<file path="config.mk">
export PLATFORM = asap7
export DESIGN_NAME = if_fetch_stage
export DESIGN_NICKNAME = d
export VERILOG_FILES = /design/src/rtl/if_fetch_stage_pkg.sv /design/src/rtl/if_fetch_stage_if_id_register.sv /design/src/rtl/if_fetch_stage.sv
export SDC_FILE = /design/constraint.sdc
export NUM_CORES = 1
export LEC_CHECK = 0
export ABC_AREA = 1
export BUFFER_PORTS_ARGS = -buffer_cell BUFx4_ASAP7_75t_R
export CAP_MARGIN = 20
export CORE_MARGIN = 1
export CORE_UTILIZATION = 45
export CORNER = TC
export CTS_CLUSTER_DIAMETER = 15
export DETAILED_ROUTE_END_ITERATION = 7
export GPL_ROUTABILITY_DRIVEN = 1
export PLACE_DENSITY_LB_ADDON = 0.08
export SYNTH_ARGS = -nofsm -noshare
export SYNTH_HDL_FRONTEND = slang
export SYNTH_SLANG_ARGS = --single-unit
</file>
<file path="constraint.sdc">
# times in ps, capacitances in fF
create_clock -name clk -period 535 [get_ports clk]
set_input_delay 53.5 -clock clk [delete_from_list [all_inputs] [get_ports clk]]
set_output_delay 53.5 -clock clk [all_outputs]
set_load 3 [all_outputs]
</file>
<file path="src/rtl/if_fetch_stage_pkg.sv">
// rtl/if_fetch_stage_pkg.sv - shared widths, stride and fetch FSM encoding
package if_fetch_stage_pkg;

  localparam int ADDRESS_LEN     = 32;
  localparam int INSTRUCTION_LEN = 32;
  localparam logic [ADDRESS_LEN-1:0] WORD_STRIDE = 32'd4;

  typedef enum logic [1:0] {
    FETCH_STATE_IDLE = 2'd0,
    FETCH_STATE_BUSY = 2'd1,
    FETCH_STATE_HELD = 2'd2,
    FETCH_STATE_DROP = 2'd3
  } fetch_state_e;

  function automatic logic [ADDRESS_LEN-1:0] word_align(input logic [ADDRESS_LEN-1:0] addr);
    return {addr[ADDRESS_LEN-1:2], 2'b00};
  endfunction

endpackage

</file>
<file path="src/rtl/if_fetch_stage_if_id_register.sv">
// rtl/if_fetch_stage_if_id_register.sv - IF/ID pipeline register
// Flush beats load, load beats hold; a flushed entry is all zeros.
module if_id_register
  import if_fetch_stage_pkg::*;
(
  input  logic                       clk,
  input  logic                       rst,
  input  logic                       load,
  input  logic                       flush,
  input  logic [ADDRESS_LEN-1:0]     pc_in,
  input  logic [INSTRUCTION_LEN-1:0] instr_in,
  output logic [ADDRESS_LEN-1:0]     pc_out,
  output logic [INSTRUCTION_LEN-1:0] instruction_out,
  output logic                       valid_out
);

  logic [ADDRESS_LEN-1:0]     pc_q, pc_d;
  logic [INSTRUCTION_LEN-1:0] instr_q, instr_d;
  logic                       valid_q, valid_d;

  always_comb begin
    pc_d    = pc_q;
    instr_d = instr_q;
    valid_d = valid_q;
    if (flush) begin
      pc_d    = '0;
      instr_d = '0;
      valid_d = 1'b0;
    end else if (load) begin
      pc_d    = pc_in;
      instr_d = instr_in;
      valid_d = 1'b1;
    end
  end

  always_ff @(posedge clk or negedge rst) begin
    if (!rst) begin
      pc_q    <= '0;
      instr_q <= '0;
      valid_q <= 1'b0;
    end else begin
      pc_q    <= pc_d;
      instr_q <= instr_d;
      valid_q <= valid_d;
    end
  end

  assign pc_out          = pc_q;
  assign instruction_out = instr_q;
  assign valid_out       = valid_q;

endmodule

</file>
<file path="src/rtl/if_fetch_stage.sv">
// rtl/if_fetch_stage.sv - instruction fetch: PC, imem req/ack FSM, holding buffer
// FETCH_STALL_COUNTER_EN adds the stall_cycles output.
module if_fetch_stage
  import if_fetch_stage_pkg::*;
#(
  parameter logic [ADDRESS_LEN-1:0] RESET_PC = 32'h0000_0000
) (
  input  logic                       clk,
  input  logic                       rst,
  input  logic                       freeze,
  input  logic                       branch_taken,
  input  logic [ADDRESS_LEN-1:0]     branch_address,
  output logic                       imem_req,
  output logic [ADDRESS_LEN-1:0]     imem_addr,
  input  logic                       imem_ack,
  input  logic [INSTRUCTION_LEN-1:0] imem_rdata,
  output logic [ADDRESS_LEN-1:0]     pc_out,
  output logic [INSTRUCTION_LEN-1:0] instruction_out,
  output logic                       valid_out
`ifdef FETCH_STALL_COUNTER_EN
  ,
  output logic [31:0]                stall_cycles
`endif
);

  fetch_state_e               state_q, state_d;
  logic [ADDRESS_LEN-1:0]     pc_q, pc_d;
  logic [ADDRESS_LEN-1:0]     req_addr_q, req_addr_d;
  logic [ADDRESS_LEN-1:0]     hold_pc_q, hold_pc_d;
  logic [INSTRUCTION_LEN-1:0] hold_instr_q, hold_instr_d;

  logic                       ifid_load, ifid_flush;
  logic [ADDRESS_LEN-1:0]     ifid_pc;
  logic [INSTRUCTION_LEN-1:0] ifid_instr;
  logic [ADDRESS_LEN-1:0]     target, req_next;

  assign target   = word_align(branch_address);
  assign req_next = req_addr_q + WORD_STRIDE;

  always_comb begin
    state_d      = state_q;
    pc_d         = pc_q;
    req_addr_d   = req_addr_q;
    hold_pc_d    = hold_pc_q;
    hold_instr_d = hold_instr_q;
    ifid_load    = 1'b0;
    ifid_flush   = 1'b0;
    ifid_pc      = req_next;
    ifid_instr   = imem_rdata;

    case (state_q)
      FETCH_STATE_IDLE: begin
        state_d    = FETCH_STATE_BUSY;
        req_addr_d = pc_q;
        if (branch_taken) begin
          ifid_flush = 1'b1;
          pc_d       = target;
          req_addr_d = target;
        end
      end
      FETCH_STATE_BUSY: begin
        if (branch_taken) begin
          ifid_flush = 1'b1;
          pc_d       = target;
          if (imem_ack) req_addr_d = target;
          else          state_d    = FETCH_STATE_DROP;
        end else if (imem_ack) begin
          pc_d = req_next;
          if (freeze) begin
            hold_pc_d    = req_next;
            hold_instr_d = imem_rdata;
            state_d      = FETCH_STATE_HELD;
          end else begin
            ifid_load  = 1'b1;
            req_addr_d = req_next;
          end
        end else if (!freeze) begin
          ifid_flush = 1'b1;
        end
      end
      FETCH_STATE_HELD: begin
        if (branch_taken) begin
          ifid_flush = 1'b1;
          pc_d       = target;
          req_addr_d = target;
          state_d    = FETCH_STATE_BUSY;
        end else if (!freeze) begin
          ifid_load  = 1'b1;
          ifid_pc    = hold_pc_q;
          ifid_instr = hold_instr_q;
          req_addr_d = pc_q;
          state_d    = FETCH_STATE_BUSY;
        end
      end
      FETCH_STATE_DROP: begin
        // The in-flight word is stale; only the latest redirect target matters.
        if (branch_taken) begin
          ifid_flush = 1'b1;
          pc_d       = target;
        end
        if (imem_ack) begin
          req_addr_d = branch_taken ? target : pc_q;
          state_d    = FETCH_STATE_BUSY;
        end
      end
      default: state_d = FETCH_STATE_IDLE;
    endcase
  end

  always_ff @(posedge clk or negedge rst) begin
    if (!rst) begin
      state_q      <= FETCH_STATE_IDLE;
      pc_q         <= RESET_PC;
      req_addr_q   <= RESET_PC;
      hold_pc_q    <= '0;
      hold_instr_q <= '0;
    end else begin
      state_q      <= state_d;
      pc_q         <= pc_d;
      req_addr_q   <= req_addr_d;
      hold_pc_q    <= hold_pc_d;
      hold_instr_q <= hold_instr_d;
    end
  end

  assign imem_req  = (state_q == FETCH_STATE_BUSY) || (state_q == FETCH_STATE_DROP);
  assign imem_addr = req_addr_q;

  if_id_register u_if_id_register (
    .clk             (clk),
    .rst             (rst),
    .load            (ifid_load),
    .flush           (ifid_flush),
    .pc_in           (ifid_pc),
    .instr_in        (ifid_instr),
    .pc_out          (pc_out),
    .instruction_out (instruction_out),
    .valid_out       (valid_out)
  );

`ifdef FETCH_STALL_COUNTER_EN
  logic [31:0] stall_q, stall_d;

  always_comb begin
    stall_d = stall_q;
    if ((state_q == FETCH_STATE_BUSY && !imem_ack) ||
        state_q == FETCH_STATE_HELD || state_q == FETCH_STATE_DROP)
      stall_d = stall_q + 32'd1;
  end

  always_ff @(posedge clk or negedge rst) begin
    if (!rst) stall_q <= '0;
    else      stall_q <= stall_d;
  end

  assign stall_cycles = stall_q;
`endif

endmodule
</file>
<file path="asap7_excerpts/config.mk">
# From asap7/config.mk (excerpt)
# A value set with ?= is a default, which the design's own settings replace.
export DONT_USE_CELLS          = *x1p*_ASAP7* *xp*_ASAP7*
export DONT_USE_CELLS          += SDF* ICG*
export MIN_ROUTING_LAYER       ?= M2
export MIN_CLK_ROUTING_LAYER   ?= M4
export MAX_ROUTING_LAYER       ?= M7
</file>
<file path="asap7_excerpts/tech.lef">
# From asap7/lef/asap7_tech_1x_201209.lef (excerpt)
LAYER M2
  TYPE ROUTING ;
  DIRECTION HORIZONTAL ;
  WIDTH 0.018 ;
  PITCH 0.045 0.036 ;
END M2
LAYER M3
  TYPE ROUTING ;
  DIRECTION VERTICAL ;
  PITCH 0.036 ;
  WIDTH 0.018 ;
END M3
LAYER M4
  TYPE ROUTING ;
  DIRECTION HORIZONTAL ;
  PITCH 0.048 ;
  WIDTH 0.024 ;
END M4
LAYER M5
  TYPE ROUTING ;
  DIRECTION VERTICAL ;
  PITCH 0.048 ;
  WIDTH 0.024 ;
END M5
LAYER M6
  TYPE ROUTING ;
  DIRECTION HORIZONTAL ;
  PITCH 0.064 ;
  WIDTH 0.032 ;
END M6
LAYER M7
  TYPE ROUTING ;
  DIRECTION VERTICAL ;
  PITCH 0.064 ;
  WIDTH 0.032 ;
  TYPE ROUTING ;
  DIRECTION VERTICAL ;
END M7
# From asap7/lef/asap7sc7p5t_28_R_1x_220121a.lef (excerpt)
SITE asap7sc7p5t
  CLASS CORE ;
  SIZE 0.054 BY 0.270 ;
END asap7sc7p5t
</file>
<file path="asap7_excerpts/setRC.tcl">
# From asap7/setRC.tcl (excerpt)
# Resistance in kohm and capacitance in fF, per um of wire. Final timing uses extracted values instead.
set_layer_rc -layer M2 -resistance 4.62311E-02 -capacitance 1.84542E-01
set_layer_rc -layer M3 -resistance 3.63251E-02 -capacitance 1.53955E-01
set_layer_rc -layer M4 -resistance 2.03083E-02 -capacitance 1.89434E-01
set_layer_rc -layer M5 -resistance 1.93005E-02 -capacitance 1.71593E-01
set_layer_rc -layer M6 -resistance 1.18619E-02 -capacitance 1.76146E-01
set_layer_rc -layer M7 -resistance 1.25311E-02 -capacitance 1.47030E-01
set_wire_rc -signal -resistance 3.23151E-02 -capacitance 1.73323E-01
set_wire_rc -clock -resistance 5.13971E-02 -capacitance 1.44549E-01
</file>
<file path="asap7_excerpts/cells.lib">
/* An excerpt, not the whole library; the values are those that the flow read. Cells: for some kinds
   of gate, the type with the most instances after synthesis. It also covers part of the worst setup
   path after layout. Delay tables are given for some arcs of that path, cut to the rows and columns
   near its slews and loads. Of an arc's conditions, only those that set its delay on the path are
   kept. Further tables are examples, with their first few index points only. All files have the
   units and conditions of the first. Other cells, attributes and tables are omitted. */
/* asap7/lib/NLDM/asap7sc7p5t_AO_RVT_TT_nldm_211120.lib.gz */
library (asap7sc7p5t_AO_RVT_TT_nldm_211120) {
  delay_model : table_lookup;
  capacitive_load_unit (1,ff);
  leakage_power_unit : "1pW";
  time_unit : "1ps";
  voltage_unit : "1V";
  nom_temperature : 25;
  nom_voltage : 0.7;
  operating_conditions (PVT_0P7V_25C) {
    process : 1;
    temperature : 25;
    voltage : 0.7;
  }
  cell (AO21x1_ASAP7_75t_R) {
    area : 0.08748;
    leakage_power () {
      value : 121.333;
    }
    pin (Y) {
      direction : output;
      function : "(A1 * A2) + (B)";
    }
    pin (A1) {
      direction : input;
      capacitance : 0.556025;
      rise_capacitance : 0.556025;
      fall_capacitance : 0.547479;
    }
    pin (A2) {
      direction : input;
      capacitance : 0.57002;
      rise_capacitance : 0.57002;
      fall_capacitance : 0.56961;
    }
    pin (B) {
      direction : input;
      capacitance : 0.570737;
      rise_capacitance : 0.56451;
      fall_capacitance : 0.570737;
    }
  }
}
/* asap7/lib/NLDM/asap7sc7p5t_INVBUF_RVT_TT_nldm_220122.lib.gz */
library (asap7sc7p5t_INVBUF_RVT_TT_nldm_211120) {
  lu_table_template (delay_template_7x7_x1) {
    variable_1 : input_net_transition;
    variable_2 : total_output_net_capacitance;
  }
  cell (BUFx6f_ASAP7_75t_R) {
    area : 0.1458;
    pin (Y) {
      direction : output;
      function : "A";
      timing () {
        related_pin : "A";
        timing_sense : positive_unate;
        timing_type : combinational;
        cell_rise (delay_template_7x7_x1) {
          index_1 ("10, 20, 40");
          index_2 ("23.04, 46.08, 92.16");
          values ( \
            "31.0416, 46.5694, 77.4367", \
            "34.3126, 49.7557, 80.5637", \
            "39.4574, 54.9336, 85.8037" \
          );
        }
      }
    }
    pin (A) {
      direction : input;
      capacitance : 1.20287;
      rise_capacitance : 1.20169;
      fall_capacitance : 1.20287;
    }
  }
  cell (INVx1_ASAP7_75t_R) {
    area : 0.04374;
    pin (Y) {
      direction : output;
      function : "!A";
      timing () {
        related_pin : "A";
        timing_sense : negative_unate;
        timing_type : combinational;
        cell_rise (delay_template_7x7_x1) {
          index_1 ("40, 80, 160");
          index_2 ("5.76, 11.52, 23.04, 46.08");
          values ( \
            "39.9619, 62.513, 107.798, 198.791", \
            "54.3196, 77.9532, 123.03, 213.516", \
            "74.7708, 106.1, 154.007, 243.749" \
          );
        }
      }
    }
    pin (A) {
      direction : input;
      capacitance : 0.619928;
      rise_capacitance : 0.619928;
      fall_capacitance : 0.619647;
    }
  }
}
/* asap7/lib/NLDM/asap7sc7p5t_OA_RVT_TT_nldm_211120.lib.gz */
library (asap7sc7p5t_OA_RVT_TT_nldm_211120) {
  lu_table_template (delay_template_7x7_x1) {
    variable_1 : input_net_transition;
    variable_2 : total_output_net_capacitance;
  }
  cell (OAI22x1_ASAP7_75t_R) {
    area : 0.1458;
    pin (Y) {
      direction : output;
      function : "(!A1 * !A2) + (!B1 * !B2)";
      timing () {
        related_pin : "B1";
        timing_sense : negative_unate;
        timing_type : combinational;
        when : "(A1 * !A2 * !B2)";
        cell_fall (delay_template_7x7_x1) {
          index_1 ("80, 160");
          index_2 ("0.72, 1.44");
          values ( \
            "20.9664, 24.4418", \
            "26.7238, 31.4043" \
          );
        }
      }
    }
    pin (A1) {
      direction : input;
      capacitance : 1.07027;
      rise_capacitance : 1.05422;
      fall_capacitance : 1.07027;
    }
    pin (A2) {
      direction : input;
      capacitance : 1.2082;
      rise_capacitance : 1.2082;
      fall_capacitance : 1.20629;
    }
    pin (B1) {
      direction : input;
      capacitance : 0.978748;
      rise_capacitance : 0.977069;
      fall_capacitance : 0.978748;
    }
    pin (B2) {
      direction : input;
      capacitance : 1.12179;
      rise_capacitance : 1.12179;
      fall_capacitance : 1.1063;
    }
  }
}
/* asap7/lib/NLDM/asap7sc7p5t_SEQ_RVT_TT_nldm_220123.lib */
library (asap7sc7p5t_SEQ_RVT_TT_nldm_220123) {
  lu_table_template (delay_template_7x7) {
    variable_1 : input_net_transition;
    variable_2 : total_output_net_capacitance;
  }
  power_lut_template (passive_power_template_7x1) {
    variable_1 : input_transition_time;
  }
  cell (DFFASRHQNx1_ASAP7_75t_R) {
    area : 0.37908;
    leakage_power () {
      value : 288.555;
    }
    pin (QN) {
      direction : output;
      function : "IQN";
      timing () {
        related_pin : "CLK";
        timing_sense : non_unate;
        timing_type : rising_edge;
        cell_rise (delay_template_7x7) {
          index_1 ("5, 10, 20");
          index_2 ("1.44, 2.88, 5.76, 11.52");
          values ( \
            "56.4726, 65.0016, 79.1087, 103.387", \
            "58.1956, 66.7304, 80.8384, 105.117", \
            "61.5683, 70.0939, 84.197, 108.496" \
          );
        }
      }
    }
    pin (CLK) {
      direction : input;
      capacitance : 0.462899;
      rise_capacitance : 0.462899;
      fall_capacitance : 0.461096;
      internal_power () {
        when : "(!D * !RESETN * !SETN * !QN)";
        rise_power (passive_power_template_7x1) {
          index_1 ("5, 10");
          values ( \
            "0.267014, 0.264108" \
          );
        }
      }
    }
    pin (D) {
      direction : input;
      capacitance : 0.561679;
      rise_capacitance : 0.561679;
      fall_capacitance : 0.558755;
    }
    pin (RESETN) {
      direction : input;
      capacitance : 0.73979;
      rise_capacitance : 0.73979;
      fall_capacitance : 0.737324;
    }
    pin (SETN) {
      direction : input;
      capacitance : 1.07945;
      rise_capacitance : 1.07724;
      fall_capacitance : 1.07945;
    }
    ff (IQN,IQNN) {
      clear : "!SETN";
      clocked_on : "CLK";
      next_state : "!D";
      preset : "!RESETN";
    }
  }
}
/* asap7/lib/NLDM/asap7sc7p5t_SIMPLE_RVT_TT_nldm_211120.lib.gz */
library (asap7sc7p5t_SIMPLE_RVT_TT_nldm_211120) {
  lu_table_template (delay_template_7x7_x1) {
    variable_1 : input_net_transition;
    variable_2 : total_output_net_capacitance;
  }
  power_lut_template (power_template_7x7_x1) {
    variable_1 : input_transition_time;
    variable_2 : total_output_net_capacitance;
  }
  cell (AND3x1_ASAP7_75t_R) {
    area : 0.08748;
    pin (Y) {
      direction : output;
      function : "(A * B * C)";
      timing () {
        related_pin : "A";
        timing_sense : positive_unate;
        timing_type : combinational;
        cell_rise (delay_template_7x7_x1) {
          index_1 ("40, 80, 160, 320");
          index_2 ("1.44, 2.88, 5.76");
          values ( \
            "34.7693, 41.3084, 53.1461", \
            "41.366, 47.9587, 60.032", \
            "50.8046, 57.4809, 69.4922", \
            "63.9331, 70.9588, 83.0421" \
          );
        }
      }
    }
    pin (A) {
      direction : input;
      capacitance : 0.589755;
      rise_capacitance : 0.589102;
      fall_capacitance : 0.589755;
    }
    pin (B) {
      direction : input;
      capacitance : 0.553015;
      rise_capacitance : 0.553015;
      fall_capacitance : 0.541101;
    }
    pin (C) {
      direction : input;
      capacitance : 0.55229;
      rise_capacitance : 0.55229;
      fall_capacitance : 0.539277;
    }
  }
  cell (NAND2x2_ASAP7_75t_R) {
    area : 0.1458;
    pin (Y) {
      direction : output;
      function : "(!A) + (!B)";
      timing () {
        related_pin : "B";
        timing_sense : negative_unate;
        timing_type : combinational;
        cell_rise (delay_template_7x7_x1) {
          index_1 ("20, 40, 80");
          index_2 ("1.44, 2.88, 5.76, 11.52");
          values ( \
            "13.4508, 16.9193, 22.8014, 34.3481", \
            "17.9853, 22.6464, 30.0821, 42.0118", \
            "24.4276, 30.8978, 40.9095, 56.0028" \
          );
        }
      }
    }
    pin (A) {
      direction : input;
      capacitance : 1.92205;
      rise_capacitance : 1.92205;
      fall_capacitance : 1.84754;
    }
    pin (B) {
      direction : input;
      capacitance : 2.03952;
      rise_capacitance : 2.03814;
      fall_capacitance : 2.03952;
    }
  }
  cell (NOR2x1_ASAP7_75t_R) {
    area : 0.08748;
    leakage_power () {
      value : 82.0628;
    }
    pin (Y) {
      direction : output;
      function : "(!A * !B)";
      internal_power () {
        related_pin : "B";
        rise_power (power_template_7x7_x1) {
          index_1 ("5, 10, 20");
          index_2 ("0.72, 1.44");
          values ( \
            "0.228081, 0.232551", \
            "0.22085, 0.227728", \
            "0.215885, 0.21955" \
          );
        }
      }
    }
    pin (A) {
      direction : input;
      capacitance : 1.00136;
      rise_capacitance : 0.963743;
      fall_capacitance : 1.00136;
    }
    pin (B) {
      direction : input;
      capacitance : 1.01718;
      rise_capacitance : 1.01718;
      fall_capacitance : 1.01471;
    }
  }
  cell (NOR2x2_ASAP7_75t_R) {
    area : 0.1458;
    pin (Y) {
      direction : output;
      function : "(!A * !B)";
      timing () {
        related_pin : "B";
        timing_sense : negative_unate;
        timing_type : combinational;
        cell_fall (delay_template_7x7_x1) {
          index_1 ("10, 20, 40");
          index_2 ("2.88, 5.76, 11.52, 23.04");
          values ( \
            "11.6296, 16.5004, 25.9813, 44.7766", \
            "14.945, 20.0166, 29.4381, 48.2054", \
            "19.7415, 26.3428, 36.6075, 55.2911" \
          );
        }
      }
    }
    pin (A) {
      direction : input;
      capacitance : 1.93079;
      rise_capacitance : 1.86264;
      fall_capacitance : 1.93079;
    }
    pin (B) {
      direction : input;
      capacitance : 2.05083;
      rise_capacitance : 2.05083;
      fall_capacitance : 2.04352;
    }
  }
}
</file>
-- Use of the excerpt's cells after synthesis
- cells by type (library cell ; count ; area (µm²)):
    DFFASRHQNx1 ; 195 ; 73.921
    NOR2x1 ; 180 ; 15.746
    AO21x1 ; 156 ; 13.647
    INVx1 ; 141 ; 6.167
    OAI22x1 ; 12 ; 1.750
    AND3x1 ; 12 ; 1.050
    NAND2x2 ; 2 ; 0.292
    NOR2x2 ; 2 ; 0.292
    types not in the excerpt (20) ; 569 ; 57.883
    all cells ; 1269 ; 170.746

-- Slew, load and delay along the final worst setup path
Loads are pin plus wire capacitance. Wire resistance can move a delay away from a plain table lookup.
- path type: flip-flop to flip-flop
- clock arrival at the launching flip-flop: 87.4 ps
- arcs (library cell ; pins ; edges ; input wire delay (ps) ; slew at the input (ps) ; fanout ; load capacitance (fF) ; arc delay (ps) ; output arrival (ps)):
    DFFASRHQNx1 ; CLK->QN ; rise->rise ; 0.0 ; 18.3 ; 4 ; 3.95 ; 74.7 ; 162.1
    INVx2 ; A->Y ; rise->fall ; 0.1 ; 49.6 ; 3 ; 3.74 ; 20.8 ; 183.0
    NAND2x2 ; B->Y ; fall->rise ; 0.1 ; 24.5 ; 4 ; 4.18 ; 20.9 ; 204.0
    NOR2x2 ; B->Y ; rise->fall ; 0.4 ; 33.6 ; 7 ; 7.36 ; 26.7 ; 231.1
    NAND2x2 ; B->Y ; fall->rise ; 0.4 ; 33.6 ; 2 ; 2.54 ; 19.7 ; 251.3
    BUFx6f ; A->Y ; rise->rise ; 0.2 ; 31.9 ; 69 ; 75.68 ; 56.8 ; 308.2
    AND3x1 ; A->Y ; rise->rise ; 4.6 ; 132.0 ; 1 ; 1.99 ; 50.0 ; 362.8
    NOR2x2 ; A->Y ; rise->fall ; 0.2 ; 25.9 ; 27 ; 21.32 ; 46.3 ; 409.3
    INVx1 ; A->Y ; fall->rise ; 3.6 ; 85.9 ; 11 ; 14.46 ; 90.7 ; 503.6
    OAI22x1 ; B1->Y ; rise->fall ; 2.8 ; 142.2 ; 1 ; 0.68 ; 25.2 ; 531.6
- data arrival time: 531.6 ps
- data required time: 612.0 ps
- setup slack: 80.4 ps

==> flow_summary_export.csv <==
group,metric,value,unit
finish,seq_area,73.92,sq um
finish,design.final.nets,1655,
sta,post-route-min-period,454.6,ps
clocking,post-cts-setup-buffers,0,
grt,wire_length_of_the_first_global_routing_pass,6073,um
pwr,max-vdd-ir-drop,2828,uV
grt,grt.total_usage,0.1051,
sta,report.final.setup_viol,0,
hold_path,hold_start,"imem_rdata[30]",
route,dr_total_vias,12420,
finish,final_layout_size_suffix_gt1_frac,0.1914,
sta,slew_violations,0,
placement,globalplace.congestion,0.5624,
clocking,clock_latency,88,ps
critical_path,cp_data_required_time,612,ps
synthesis,synth_simple_gate_area_frac,0.2010,
sta,tns,0,ps
critical_path,setup.worst_path.class,"reg2reg",
placement,dpl-instance-area,196.4,sq um
hold_path,worst_hold_path_type,"in2reg",
clocking,htreeDepth,4,
finish,diodes,0,
route,wl,3953,um
finish,layout.cells.most_common_list,"DFFASRHQNx1 (195), TIEHIx1 (195), NOR2x1 (180)",
placement,count_of_port_buffers_added_during_placement,164,
finish,fillerInstances,2086,
pwr,power_per_cell_area,11490,mW/mm^2
sta,upper_clock_frequency_limit,2.200,GHz
sta,finalHoldViolCount,0,
synthesis,ys_seq_elements,195,
clocking,cts_tree,"done",
floorplan,coreArea,372.7,sq um
critical_path,startpoint_type,"flop",
critical_path,worst-endpoint-arrival,532,ps
floorplan,dieHeight,21.48,um
sta,whs,12.44,ps
floorplan,num_io_pins,167,
clocking,cts_hold_buf,3,
floorplan,number_of_standard_cell_rows_in_the_floorplan,71,
critical_path,startpoint,"state_q[0]",
grt,gr-total-overflow,0,
grt,grt_max_degree,99,
synthesis,syn_area_per_cell,0.1346,sq um
route,dr.pass1.iters,3,
sta,max-slew-margin-rel,0.02383,
floorplan,starting_density_of_the_core,0.4582,
synthesis,netlist_instances,1269,
clocking,clockBufferDepth,2,
pwr,total_leakage_power,137.2,nW
clocking,cts.reportedPaths.clkPinSlew,18,ps
finish,layout.cell_area.non_filler,201.9,sq um
sta,tightest_slew,312.4,ps
synthesis,yosys.area_share.adder,0,
finish,multiInputGateArea,84.14,sq um
synthesis,synth.yosys.warnings,1,
clocking,cts_made_buffers,17,
critical_path,critical_path_peak_fanout,69,
critical_path,reg2reg_from,"state_q[0]",
synthesis,synth_sequential_area_ratio,0.4329,
synthesis,synth_comb_area_leader,"compound AO/OA/AOI/OAI gates",
status,status,"finished clean",
synthesis,area_fraction_in_compound_gates_after_synthesis,0.2796,
route,route.detailed.wl_per_inst,2.271,um
route,antenna_violation_net_count_after_detailed_routing,0,
placement,detailed_place_hpwl,2697,um
route,viasPerCell,7.133,
sta,fin_crit_sh,0.8497,
sta,rsz0062_at_grt,"false",
critical_path,end_kind,"flop",
finish,area.growth.synth_to_final,18.23,%
sta,finalClockSkew,6.272,ps
clocking,post_cts_resized,0,
grt,number_of_global_route_vias_before_repair,11160,
clocking,root_buffer,"BUFx4",
route,drc,0,
floorplan,floorplan.die.width,21.48,um
job,cap_violations,0,
synthesis,synth_xor_area_frac,0.01221,
route,initialDrtViolationCount,233,
synthesis,synth.distinct_cells,28,
synthesis,post_synth_instance_area,170.7,sq um
floorplan,die-area,461.3,sq um
clocking,cts_sink_count,195,
==> cells in the mapped netlist (all sizes together) <==
| cell | count | area [sq um] |
|---|---|---|
| NAND3 | 1 | 0.1604 |
| BUF | 85 | 6.299 |
| AND2 | 35 | 3.062 |
| TIEHI | 1 | 0.04374 |
| OAI21 | 83 | 9.681 |
| AOI21 | 99 | 11.55 |
| AO21 | 156 | 13.65 |
| OR2 | 1 | 0.08748 |
| INV | 144 | 6.342 |
| AND3 | 12 | 1.050 |
| OA21 | 26 | 2.654 |
| NAND2 | 155 | 13.68 |
| AO22 | 20 | 2.624 |
| OA211 | 1 | 0.1166 |
| DFFASRHQN | 195 | 73.92 |
| OR3 | 1 | 0.08748 |
| AO32 | 36 | 4.199 |
| NOR2 | 182 | 16.04 |
| NOR3 | 1 | 0.1604 |
| XOR2 | 13 | 2.085 |
| OAI22 | 12 | 1.750 |
| AOI22 | 9 | 1.312 |
| AOI221 | 1 | 0.2041 |
==> routing by layer <==
layer / GRT usage / wire length, um
M7: 0 / 0
M6: 0 / 0
M5: 0.02312 / 92
M4: 0.02433 / 333
M3: 0.2084 / 1915
M2: 0.2591 / 1611
==> metrics by stage <==
step,power (W),instances,worst slack (ps),util
after detailed placement,0.001998,1706,78.75,0.5270
after CTS,0.002333,1741,71.60,0.5417
final,0.002319,1741,80.39,0.5417
after floorplan,0.001712,1463,190.1,-
after global placement,0.001987,1706,83.88,0.5270
after global routing,0.002409,1741,53.48,0.5417
==> where the power goes <==
part           leakage (nW)  total (W)  internal [W]  switching, W
sequential             32.8   0.000799      0.000678      0.000121
combinational          97.2    0.00118      0.000485      0.000698
clock                  7.22   0.000337      0.000171      0.000166
==> path summary, 6_finish.rpt <==
check	end	slack, ps	cells past startpoint
hold reg to reg	u_if_id_register.pc_out[16]	57	1
max in group asynchronous	hold_pc_q[25]	358	4
min in group asynchronous	pc_q[26]	13	3
setup reg to reg	u_if_id_register.pc_out[6]	80	9
hold / removal	hold_instr_q[30]	12	4
setup / recovery	u_if_id_register.pc_out[6]	80	9
==> kinds of logic after synthesis <==
group / count (synthesis)
AOI/OAI and AO/OA: 443
DFF: 195
and+or+nand+nor: 388
other: 1
buffers and inverters: 229
xor gates and xnor gates: 13
==> worst max-delay path: stages, from the launching register on <==
cell and delay [ps]:
DFFASRHQNx1 75, INVx2 21, NAND2x2 21, NOR2x2 27, NAND2x2 20, BUFx6f 57, AND3x1 50, NOR2x2 46
INVx1 91, OAI22x1 25
==> state kept, by name, summed over array words and instances, names as in the netlist <==
name	flops
hold_pc_q	32
u_if_id_register.pc_out	32
u_if_id_register.valid_out	1
state_q	2
imem_addr	32
u_if_id_register.instruction_out	32
hold_instr_q	32
pc_q	32
==> cell type report <==
| class | count | share of cell area |
|---|---|---|
| clock inverter | 10 | 0.005200 |
| clock buffer | 22 | 0.02094 |
| multi-input combinational | 844 | 0.4168 |
| tap | 142 | 0.02051 |
| tie | 195 | 0.04225 |
| timing repair buffer | 189 | 0.09649 |
| inverter | 144 | 0.03163 |
| sequential | 195 | 0.3662 |
(Power assumes the default switching activity.)
